===== src/rtl/instr_enc_pkg.sv =====
`default_nettype none
// ============================================================================
//  Module      : instr_enc_pkg
//  Description : Shared types, field bit positions and the instruction-word
//                encode function for the instruction encoder/loader.
//                Contents:
//                  instr_type_e  - R_TYPE / I_TYPE selector
//                  load_state_e  - load FSM states
//                  *_LSB         - field bit positions in the 32-bit word
//                  encode_instr  - packs a field set into one word
//  Revision    : 1.0 - initial release
// ============================================================================
package instr_enc_pkg;

    typedef enum logic {
        R_TYPE = 1'b0,
        I_TYPE = 1'b1
    } instr_type_e;

    typedef enum logic [1:0] {
        ST_IDLE  = 2'd0,
        ST_RUN   = 2'd1,
        ST_DRAIN = 2'd2,
        ST_DONE  = 2'd3
    } load_state_e;

    localparam int INSTR_W   = 32;
    localparam int REG_W     = 6;
    localparam int FUNCT_W   = 4;
    localparam int IMM9_W    = 9;
    localparam int IMM15_W   = 15;

    localparam int TYPE_BIT  = 0;
    localparam int RS_LSB    = 1;
    localparam int RD_LSB    = 7;
    localparam int FUNCT_LSB = 13;
    localparam int RT_LSB    = 17;
    localparam int IMM9_LSB  = 23;
    localparam int IMM15_LSB = 17;

    // R-type and I-type share bits [16:0]; the upper 15 bits carry either
    // rt+imm9 or imm15. Fields not belonging to the selected type are dropped.
    function automatic logic [INSTR_W-1:0] encode_instr(
        input instr_type_e        t,
        input logic [REG_W-1:0]   rs,
        input logic [REG_W-1:0]   rd,
        input logic [REG_W-1:0]   rt,
        input logic [FUNCT_W-1:0] funct,
        input logic [IMM9_W-1:0]  imm9,
        input logic [IMM15_W-1:0] imm15
    );
        logic [INSTR_W-1:0] w;
        w                            = '0;
        w[TYPE_BIT]                  = t;
        w[RS_LSB    +: REG_W]        = rs;
        w[RD_LSB    +: REG_W]        = rd;
        w[FUNCT_LSB +: FUNCT_W]      = funct;
        if (t == R_TYPE) begin
            w[RT_LSB   +: REG_W]     = rt;
            w[IMM9_LSB +: IMM9_W]    = imm9;
        end else begin
            w[IMM15_LSB +: IMM15_W]  = imm15;
        end
        return w;
    endfunction

endpackage
`default_nettype wire


===== src/rtl/enc_fifo.sv =====
`default_nettype none
// ============================================================================
//  Module      : enc_fifo
//  Description : Synchronous single-clock FIFO with registered full/empty.
//                Ports:
//                  clk, rst        - clock, synchronous active-high reset
//                  push_i, data_i  - write request and data
//                  pop_i, data_o   - read request; data_o shows the head
//                  full_o, empty_o - occupancy flags
//                A push while full is honoured only when a pop happens in
//                the same cycle. Reset clears the storage as well.
//  Revision    : 1.0 - initial release
// ============================================================================
module enc_fifo #(
    parameter int DEPTH = 4,
    parameter int WIDTH = 32
) (
    input  logic             clk,
    input  logic             rst,
    input  logic             push_i,
    input  logic [WIDTH-1:0] data_i,
    input  logic             pop_i,
    output logic [WIDTH-1:0] data_o,
    output logic             full_o,
    output logic             empty_o
);

    localparam int PTR_W = $clog2(DEPTH);

    logic [WIDTH-1:0] mem_q [DEPTH];
    logic [PTR_W-1:0] wr_ptr_q;
    logic [PTR_W-1:0] rd_ptr_q;
    logic [PTR_W:0]   cnt_q;

    logic w_do_push;
    logic w_do_pop;

    assign full_o    = (cnt_q == (PTR_W+1)'(DEPTH));
    assign empty_o   = (cnt_q == '0);
    assign w_do_pop  = pop_i && !empty_o;
    assign w_do_push = push_i && (!full_o || w_do_pop);
    assign data_o    = mem_q[rd_ptr_q];

    always_ff @(posedge clk) begin
        if (rst) begin
            for (int i = 0; i < DEPTH; i++) begin
                mem_q[i] <= '0;
            end
            wr_ptr_q <= '0;
            rd_ptr_q <= '0;
            cnt_q    <= '0;
        end else begin
            if (w_do_push) begin
                mem_q[wr_ptr_q] <= data_i;
                wr_ptr_q        <= wr_ptr_q + PTR_W'(1);
            end
            if (w_do_pop) begin
                rd_ptr_q <= rd_ptr_q + PTR_W'(1);
            end
            case ({w_do_push, w_do_pop})
                2'b10:   cnt_q <= cnt_q + (PTR_W+1)'(1);
                2'b01:   cnt_q <= cnt_q - (PTR_W+1)'(1);
                default: cnt_q <= cnt_q;
            endcase
        end
    end

endmodule
`default_nettype wire


===== src/rtl/instr_encoder_loader.sv =====
`default_nettype none
// ============================================================================
//  Module      : instr_encoder_loader
//  Description : Encodes instruction field sets into 32-bit words, buffers
//                them in enc_fifo and writes them to instruction memory at
//                consecutive addresses starting from a programmable base.
//                Ports:
//                  clk, rst                 - clock, sync active-high reset
//                  start_i, base_addr_i     - open a session at base address
//                  finish_i                 - end of input; drain then done
//                  in_valid_i / in_ready_o  - field-set handshake
//                  in_type_i .. in_imm15_i  - decoded instruction fields
//                  mem_we_o/addr_o/wdata_o  - memory write port
//                  busy_o, done_o           - session status
//                  count_o                  - words written this session
//                  overflow_o               - sticky, a write hit addr all-ones
//                  checksum_o               - XOR of written words
//                Build option: define ENC_CHECKSUM_EN to add checksum_o.
//  Revision    : 1.0 - initial release
// ============================================================================
module instr_encoder_loader
    import instr_enc_pkg::*;
#(
    parameter int ADDR_W     = 8,
    parameter int FIFO_DEPTH = 4
) (
    input  logic              clk,
    input  logic              rst,
    input  logic              start_i,
    input  logic [ADDR_W-1:0] base_addr_i,
    input  logic              finish_i,
    input  logic              in_valid_i,
    output logic              in_ready_o,
    input  logic              in_type_i,
    input  logic [5:0]        in_rs_i,
    input  logic [5:0]        in_rd_i,
    input  logic [5:0]        in_rt_i,
    input  logic [3:0]        in_funct_i,
    input  logic [8:0]        in_imm9_i,
    input  logic [14:0]       in_imm15_i,
    output logic              mem_we_o,
    output logic [ADDR_W-1:0] mem_addr_o,
    output logic [31:0]       mem_wdata_o,
    output logic              busy_o,
    output logic              done_o,
    output logic [ADDR_W:0]   count_o,
`ifdef ENC_CHECKSUM_EN
    output logic [31:0]       checksum_o,
`endif
    output logic              overflow_o
);

    load_state_e       state_q;
    load_state_e       state_d;
    logic [ADDR_W-1:0] ptr_q;
    logic [ADDR_W:0]   count_q;
    logic              overflow_q;
    logic              mem_we_q;
    logic [ADDR_W-1:0] mem_addr_q;
    logic [31:0]       mem_wdata_q;
`ifdef ENC_CHECKSUM_EN
    logic [31:0]       checksum_q;
`endif

    logic        w_fifo_full;
    logic        w_fifo_empty;
    logic [31:0] w_fifo_head;
    logic [31:0] w_enc_word;
    logic        w_push;
    logic        w_pop;
    logic        w_start;
    logic        w_active;

    assign w_active   = (state_q == ST_RUN) || (state_q == ST_DRAIN);
    assign in_ready_o = (state_q == ST_RUN) && !w_fifo_full;
    assign w_push     = in_valid_i && in_ready_o;
    assign w_pop      = w_active && !w_fifo_empty;
    // start only opens a session from an idle or finished state
    assign w_start    = start_i && ((state_q == ST_IDLE) || (state_q == ST_DONE));

    assign w_enc_word = encode_instr(instr_type_e'(in_type_i), in_rs_i, in_rd_i,
                                     in_rt_i, in_funct_i, in_imm9_i, in_imm15_i);

    enc_fifo #(
        .DEPTH (FIFO_DEPTH),
        .WIDTH (32)
    ) u_fifo (
        .clk     (clk),
        .rst     (rst),
        .push_i  (w_push),
        .data_i  (w_enc_word),
        .pop_i   (w_pop),
        .data_o  (w_fifo_head),
        .full_o  (w_fifo_full),
        .empty_o (w_fifo_empty)
    );

    // An empty FIFO in DRAIN also means no pop this cycle, so the last
    // write's strobe is already on the outputs and done follows it directly.
    always_comb begin
        state_d = state_q;
        case (state_q)
            ST_IDLE:  if (start_i)      state_d = ST_RUN;
            ST_RUN:   if (finish_i)     state_d = ST_DRAIN;
            ST_DRAIN: if (w_fifo_empty) state_d = ST_DONE;
            ST_DONE:  if (start_i)      state_d = ST_RUN;
            default:                    state_d = ST_IDLE;
        endcase
    end

    always_ff @(posedge clk) begin
        if (rst) begin
            state_q     <= ST_IDLE;
            ptr_q       <= '0;
            count_q     <= '0;
            overflow_q  <= 1'b0;
            mem_we_q    <= 1'b0;
            mem_addr_q  <= '0;
            mem_wdata_q <= '0;
`ifdef ENC_CHECKSUM_EN
            checksum_q  <= '0;
`endif
        end else begin
            state_q  <= state_d;
            mem_we_q <= w_pop;
            if (w_start) begin
                ptr_q      <= base_addr_i;
                count_q    <= '0;
                overflow_q <= 1'b0;
`ifdef ENC_CHECKSUM_EN
                checksum_q <= '0;
`endif
            end else if (w_pop) begin
                mem_addr_q  <= ptr_q;
                mem_wdata_q <= w_fifo_head;
                ptr_q       <= ptr_q + ADDR_W'(1);
                count_q     <= count_q + (ADDR_W+1)'(1);
                if (ptr_q == '1) begin
                    overflow_q <= 1'b1;
                end
`ifdef ENC_CHECKSUM_EN
                checksum_q  <= checksum_q ^ w_fifo_head;
`endif
            end
        end
    end

    assign mem_we_o    = mem_we_q;
    assign mem_addr_o  = mem_addr_q;
    assign mem_wdata_o = mem_wdata_q;
    assign busy_o      = w_active;
    assign done_o      = (state_q == ST_DONE);
    assign count_o     = count_q;
    assign overflow_o  = overflow_q;
`ifdef ENC_CHECKSUM_EN
    assign checksum_o  = checksum_q;
`endif

endmodule
`default_nettype wire

===== config.mk =====
export PLATFORM = ihp-sg13g2
export DESIGN_NAME = instr_encoder_loader
export DESIGN_NICKNAME = d
export VERILOG_FILES = /design/src/rtl/instr_enc_pkg.sv /design/src/rtl/enc_fifo.sv /design/src/rtl/instr_encoder_loader.sv
export SDC_FILE = /design/constraint.sdc
export NUM_CORES = 1
export LEC_CHECK = 0
export BUFFER_PORTS_ARGS = -buffer_cell sg13g2_buf_1
export CAP_MARGIN = 30
export CORE_MARGIN = 25
export CORE_UTILIZATION = 53
export CTS_CLUSTER_SIZE = 4
export DETAILED_ROUTE_END_ITERATION = 12
export GPL_ROUTABILITY_DRIVEN = 0
export GPL_TIMING_DRIVEN = 0
export HOLD_SLACK_MARGIN = 0.02
export PLACE_DENSITY = 0.78
export SLEW_MARGIN = 20
export SYNTH_ARGS = -nofsm -noshare
export SYNTH_HDL_FRONTEND = slang
export SYNTH_SLANG_ARGS = --single-unit

===== constraint.sdc =====
create_clock -name clk -period 1.1 [get_ports clk]
set_input_delay 0.055 -clock clk [delete_from_list [all_inputs] [get_ports clk]]
set_output_delay 0.055 -clock clk [all_outputs]
set_load 0.005 [all_outputs]

==> summary.txt, run 1 <==
Global Route Usage Sum = 11.40%
Global-route wire length before repair = 70790 um
Hold Slack = 0.04357 ns
Cts bufs inserted = 49
Routed Metal4 length = 5074 um
Simple-gate share of the synthesized area = 16.89%
Pwr Density = 696.3 mW/mm2
Multi-input logic area = 0.008201 mm2
Cell taking the most area after synthesis = dfrbpq_1
Largest family of logic cells by synthesized area = multiplexers
Crit path buffers/inverters = 7
Insertion delay to the later sink of the worst-skew pair = 0.39 ns
Commonest cells after routing, fill and taps aside = 210 x buf_1, 196 x tiehi, 190 x dfrbpq_1
Initial antenna violation count = 0
Total global routing overflow = 0
Crit-path leading delay family = buffers and inverters
Failing checks = max-fanout violations, negative setup slack
Worst Min Path Start = in_imm15_i[2]
Chip width = 235.7 um
Hold Path Depth = 3
Status = finished with violations
Vias = 9482
Max-fanout violation count = 1
Period utilization = 130.6%
Worst Hold Class = primary input to flop
Fin crit period = 1.437 ns
Detail Placement HPWL = 31750 um
Max-Cap Viols = 0
Core footprint = 0.03353 mm2
Post-synthesis mux area share = 19.48%
Drt first pass iters = 5
Crit path launch type = primary input
Largest net degree at the start of global routing = 17
Max Buffers Root-to-Sink = 3
Pins Over Slew Limit = 0
# setup viols final = 195
Flop-to-flop setup slack = -0.32 ns
CTS Sinks = 196
Post-synthesis xor/xnor area fraction = 0.9531%
Share of cells above drive strength 1 = 21.44%
CTS H-tree lvls = 5
Vias in the first global route = 9037
Worst Slack Setup Final = -0.3370 ns
Peak Freq = 695.9 MHz
VDD IR max = 12010 uV
PnR Total Power = 0.01878 W
IO Pins = 114
Synth area leaders = dfrbpq_1 53%, mux2_1 13%, mux4_1 6.7%
Diodes inserted = 0
Fillcell total = 1023
Synth Cell Area = 0.01828 mm2
CTS tree = built
DRT Metal2 WL = 27230 um
Crit path DAT = 1.66 ns
Capturing point of the worst reg2reg path = mem_addr_o[2]
Seq cells post-synth = 196
Worst Setup End Kind = flop
Post-synth top area share = 52.54%
Count of cell types in the netlist = 34
Reg area = 0.009613 mm2
Die ar. = 0.05555 mm2
Clk_skew = 0.02242 ns
Synth Instances = 892
Rel. slew slack = 85.65%
Seq/Total Area, Yosys = 52.54%
Worst path slowest cell = buf_1
# DRC = 0
Port bufs = 110
Reg2reg path depth = 13
Final ANT Viol Nets = 0
Origin of the critical flop-to-flop path = state_q[1]
P_leak = 708.1 nW
Worst slew pin tran = 0.3598 ns
Most frequent CP cell = buf_1
Commonest non-fill, non-tap cell in the layout = buf_1
Metal3 WL post-DR = 21410 um
Synthesis-to-layout area growth = 47.54%
Clock slew at reported path FFs = 0.03 ns
Required time worst endpoint = 1.32 ns
Tap cells = 0
Compound-cell area share of the yosys netlist = 4.536%
Final Hold Vio Count = 0
Crit-path max cell delay = 0.27 ns
YS warnings = 1
Initial Utilization = 54.51%
CP Cell Sequence = buf_1, buf_2, buf_1, buf_1, buf_1, buf_1, buf_1, nand4_1, o21ai_1
RSZ-0062 raised after global routing = true
First DRT Iteration DRCs = 915
Cell Rows = 48
Avg WL per Cell = 37.27 um
Hold EP = u_fifo.mem_q[2][19]
Root Buffer = buf_8
Syn avg cell area = 20.49 um2
Routed vias/inst = 6.557
Final WL = 53890 um
Crit-path max FO = 8
Fin nets = 1504
Die H = 235.7 um
Crit Path Category = primary input to flop
[through the flow]
step                      instance area [um2]  utilization [%]  setup slack, ns  setup TNS, ns  cells
after CTS                               25740            76.77          -0.3630         -49.84   1419
after global placement                  20600            61.43          -0.2896         -24.17   1197
after detailed placement                21100            62.93          -0.8363         -75.87   1266
after floorplan                         19800                -         -0.04059         -1.368   1087
after global routing                    26970            80.42          -0.3721         -56.03   1446
final                                   26970            80.42          -0.3370         -48.04   1446
[per-layer routing]
metal / track usage (%) / vias to the layer above / share of wire, %
Metal1: - / 4258 / -
Metal2: 28.96 / 4556 / 51
Metal3: 17.08 / 647 / 40
Metal4: 0.9253 / 21 / 9.4
Metal5: 0 / - / 0.33
[flip-flops by register name, indices dropped and copies added (netlist names), 2 cells and up]
register / cells
u_fifo.rd_ptr_q: 2
u_fifo.wr_ptr_q: 2
state_q: 2
u_fifo.cnt_q: 3
ptr_q: 8
count_o: 9
mem_addr_o: 8
u_fifo.mem_q: 128
mem_wdata_o: 32
[synth_stat cells (all sizes together)]
cell	number
or4	2
tiehi	1
buf	88
and4	35
dfrbpq	196
nand4	21
inv	11
a21oi	52
a221oi	3
a22oi	4
o21ai	27
nor2	19
and3	2
or3	2
nor4	8
mux4	32
xnor2	9
nor2b	111
a21o	2
nor3	11
nand2	109
xor2	3
mux2	129
and2	2
nand3	11
nand2b	2
[power breakdown]
group | internal (W) | switching, W | total (W)
sequential | 0.00975 | 0.0000472 | 0.00980
clock | 0.00433 | 0.00232 | 0.00666
combinational | 0.00130 | 0.00101 | 0.00232
[kinds of logic after synthesis]
logic type / Yosys count
simple gates: 335
flops: 196
mux: 161
buf+inv: 99
compound gates: 88
xor+xnor: 12
other cells: 1
[tightest hold or removal path: stages]
cell and delay [ns]:
buf_1 0.05, mux2_1 0.15, mux2_1 0.12
[cell type report]
cell class / instances / area share [%]
Sequential cell: 196 / 35.65
Multi-Input combinational cell: 596 / 30.41
Timing Repair Buffer: 316 / 17.80
Clock buffer: 49 / 5.578
Tie cell: 196 / 5.275
Buffer: 78 / 4.932
Inverter: 11 / 0.2691
Clock inverter: 4 / 0.08074
[worst max path at each step]
stage	end	startpoint	cells past startpoint	slack, ns
3_5_place_dp	u_fifo.mem_q[3][10]	state_q[1]	11	-0.84
4_1_cts	in_ready_o	state_q[1]	11	-0.36
6_report	u_fifo.mem_q[1][15]	in_valid_i	9	-0.34
2_1_floorplan	u_fifo.mem_q[3][18]	state_q[1]	10	-0.04
3_3_place_gp	mem_wdata_o[27]	state_q[1]	8	-0.29
5_1_grt	mem_wdata_o[2]	state_q[1]	13	-0.37
[repair_timing]
item / 4_1_cts / 5_1_grt
hold endpoints to repair: 87 / 2
gates resized for setup: 244 / 148
setup endpoints to repair: 189 / 197
hold buffers: 48 / 2
setup buffers: 55 / 41
pin swaps: 26 / 57
No activity file was read; power rests on OpenSTA's default activity.
==> run 2: changes to the inputs <==
==> constraint.sdc (replaced) <==
create_clock -name clk -period 1.1 [get_ports clk]
set_input_delay 0 -clock clk [delete_from_list [all_inputs] [get_ports clk]]
set_output_delay 0 -clock clk [all_outputs]
set_load 0.005 [all_outputs]
==> run 2 against run 1 <==
Against the previous run:
- the run still ends with max-fanout violations, negative setup slack unresolved
- count of clock-buffer cells in the layout did not move
- first-iteration DRC count grew 24%
- power up 1.1%
- non-clock buffer count rose by 8
- via count grew 3.3%
- critical path type is now flop to flop
- largest cell class unchanged
==> summary.txt, run 2 (synthesis gave the netlist of run 1 again) <==
Status = finished with violations
Failing checks = max-fanout violations, negative setup slack
Tap cells = 0
Max Buffers Root-to-Sink = 3
Post-route cell area = 0.02748 mm2
P_leak = 697.1 nW
Clock slew at reported path FFs = 0.04 ns
Cell Rows = 48
Initial Utilization = 54.51%
Die ar. = 0.05555 mm2
Period utilization = 130.7%
Peak Freq = 695.4 MHz
Diodes inserted = 0
DR top layer = Metal5
Rel. slew slack = 84.99%
CTS Sinks = 196
Clk_skew = 0.01209 ns
CTS H-tree lvls = 5
Final Hold Vio Count = 0
CTS tree = built
Reg2reg path depth = 10
Hold Slack = 0.06337 ns
Largest net degree at the start of global routing = 17
Worst Hold Class = primary input to flop
Pwr Density = 690.8 mW/mm2
Worst Slack Setup Final = -0.3381 ns
Capturing point of the worst reg2reg path = u_fifo.mem_q[1][6]
PnR Total Power = 0.01898 W
DRT Metal2 WL = 28770 um
Hold EP = u_fifo.mem_q[3][30]
Metal3 WL post-DR = 22190 um
Detail Placement HPWL = 31750 um
Hold Path Depth = 4
IO Pins = 114
Max-Cap Viols = 0
Largest Register = u_fifo.mem_q
Drt first pass iters = 5
Area post-placement = 0.02110 mm2
Port bufs = 110
Commonest cells after routing, fill and taps aside = 205 x buf_1, 196 x tiehi, 189 x dfrbpq_1
Commonest non-fill, non-tap cell in the layout = buf_1
Crit-path max FO = 8
Vias = 9798
Worst Setup End Kind = flop
Root Buffer = buf_8
Fin crit period = 1.438 ns
First DRT Iteration DRCs = 1136
Flop-to-flop setup slack = -0.34 ns
Core footprint = 0.03353 mm2
Global Route Usage Sum = 11.51%
Total global routing overflow = 0
Worst slew pin tran = 0.3763 ns
Cts bufs inserted = 49
Chip width = 235.7 um
Global-route wire length before repair = 71120 um
Pins Over Slew Limit = 0
Synthesis-to-layout area growth = 50.35%
Required time worst endpoint = 1.32 ns
Routed Metal4 length = 6190 um
Routed vias/inst = 6.739
Worst Min Path Start = in_imm9_i[7]
VDD IR max = 36330 uV
Final ANT Viol Nets = 0
Vias in the first global route = 9021
Crit path DAT = 1.66 ns
Fillcell total = 952
Finished Core Util = 81.95%
Origin of the critical flop-to-flop path = state_q[0]
Crit Path Category = flop to flop
Fin nets = 1512
Avg WL per Cell = 39.37 um
RSZ-0062 raised after global routing = true
Max FFs per register = 128
Final WL = 57250 um
# DRC = 0
Die H = 235.7 um
Share of cells above drive strength 1 = 22.70%
Insertion delay to the later sink of the worst-skew pair = 0.38 ns
Crit path launch type = flop
Max-fanout violation count = 1
# setup viols final = 195
Initial antenna violation count = 0
==> run 2: per-stage QoR <==
stage               setup slack (ns)  setup TNS [ns]  cells
floorplan                   -0.04059          -1.368   1087
global placement             -0.2896          -23.22   1197
detailed placement           -0.8363          -75.19   1266
CTS                          -0.3124          -46.26   1429
global route                 -0.3812          -47.64   1454
finish                       -0.3381          -36.35   1454
==> run 2: cell type report <==
cell class              count  area, um2  share of cell area [%]
inverters                  11      83.46                  0.3037
flip-flops and latches    196       9615                   34.99
tie cells                 196       1422                   5.177
clock buffers              49       1504                   5.474
multi-input cells         596       8254                   30.04
repair buffers            323       5122                   18.64
clock inverters             4      21.77                 0.07923
plain buffers              79       1457                   5.302
==> run 2: worst max-delay path, cell delays in order (launching register included) <==
cell and delay (ns):
dfrbpq_2 0.22, nand2b_1 0.07, a21o_2 0.19, inv_4 0.05, buf_8 0.08, buf_16 0.07, buf_1 0.12, buf_16 0.10
buf_16 0.07, nand4_1 0.17, o21ai_1 0.13
==> run 2: power by group <==
part / switching [W] / internal (W)
logic: 0.00105 / 0.00136
registers: 0.0000519 / 0.00975
clock network: 0.00243 / 0.00433
total: 0.00353 / 0.0155
==> run 2: worst max-delay path by stage <==
stage	endpoint	slack, ns	cells after the start	from
5_1_grt	u_fifo.mem_q[1][6]	-0.38	10	state_q[1]
6_report	u_fifo.mem_q[1][6]	-0.34	10	state_q[0]
2_1_floorplan	u_fifo.mem_q[3][18]	-0.04	10	state_q[1]
3_3_place_gp	mem_wdata_o[27]	-0.29	8	state_q[1]
3_5_place_dp	u_fifo.mem_q[3][10]	-0.84	11	state_q[1]
4_1_cts	in_ready_o	-0.31	11	state_q[1]
==> run 2: repair_timing <==
| action | 4_1_cts | 5_1_grt |
|---|---|---|
| endpoints found under the hold margin | 108 | 0 |
| setup endpoints to repair | 189 | 197 |
| pin swaps | 39 | 65 |
| gates resized for setup | 248 | 179 |
| setup buffers | 55 | 38 |
| hold buffers | 58 | 0 |
==> run 2: per-layer routing <==
metal   up-vias  global-route usage, %
Metal5        -                      0
Metal4       14                 0.4824
Metal3      761                  16.93
Metal2     4762                  30.09
Metal1     4261                      -
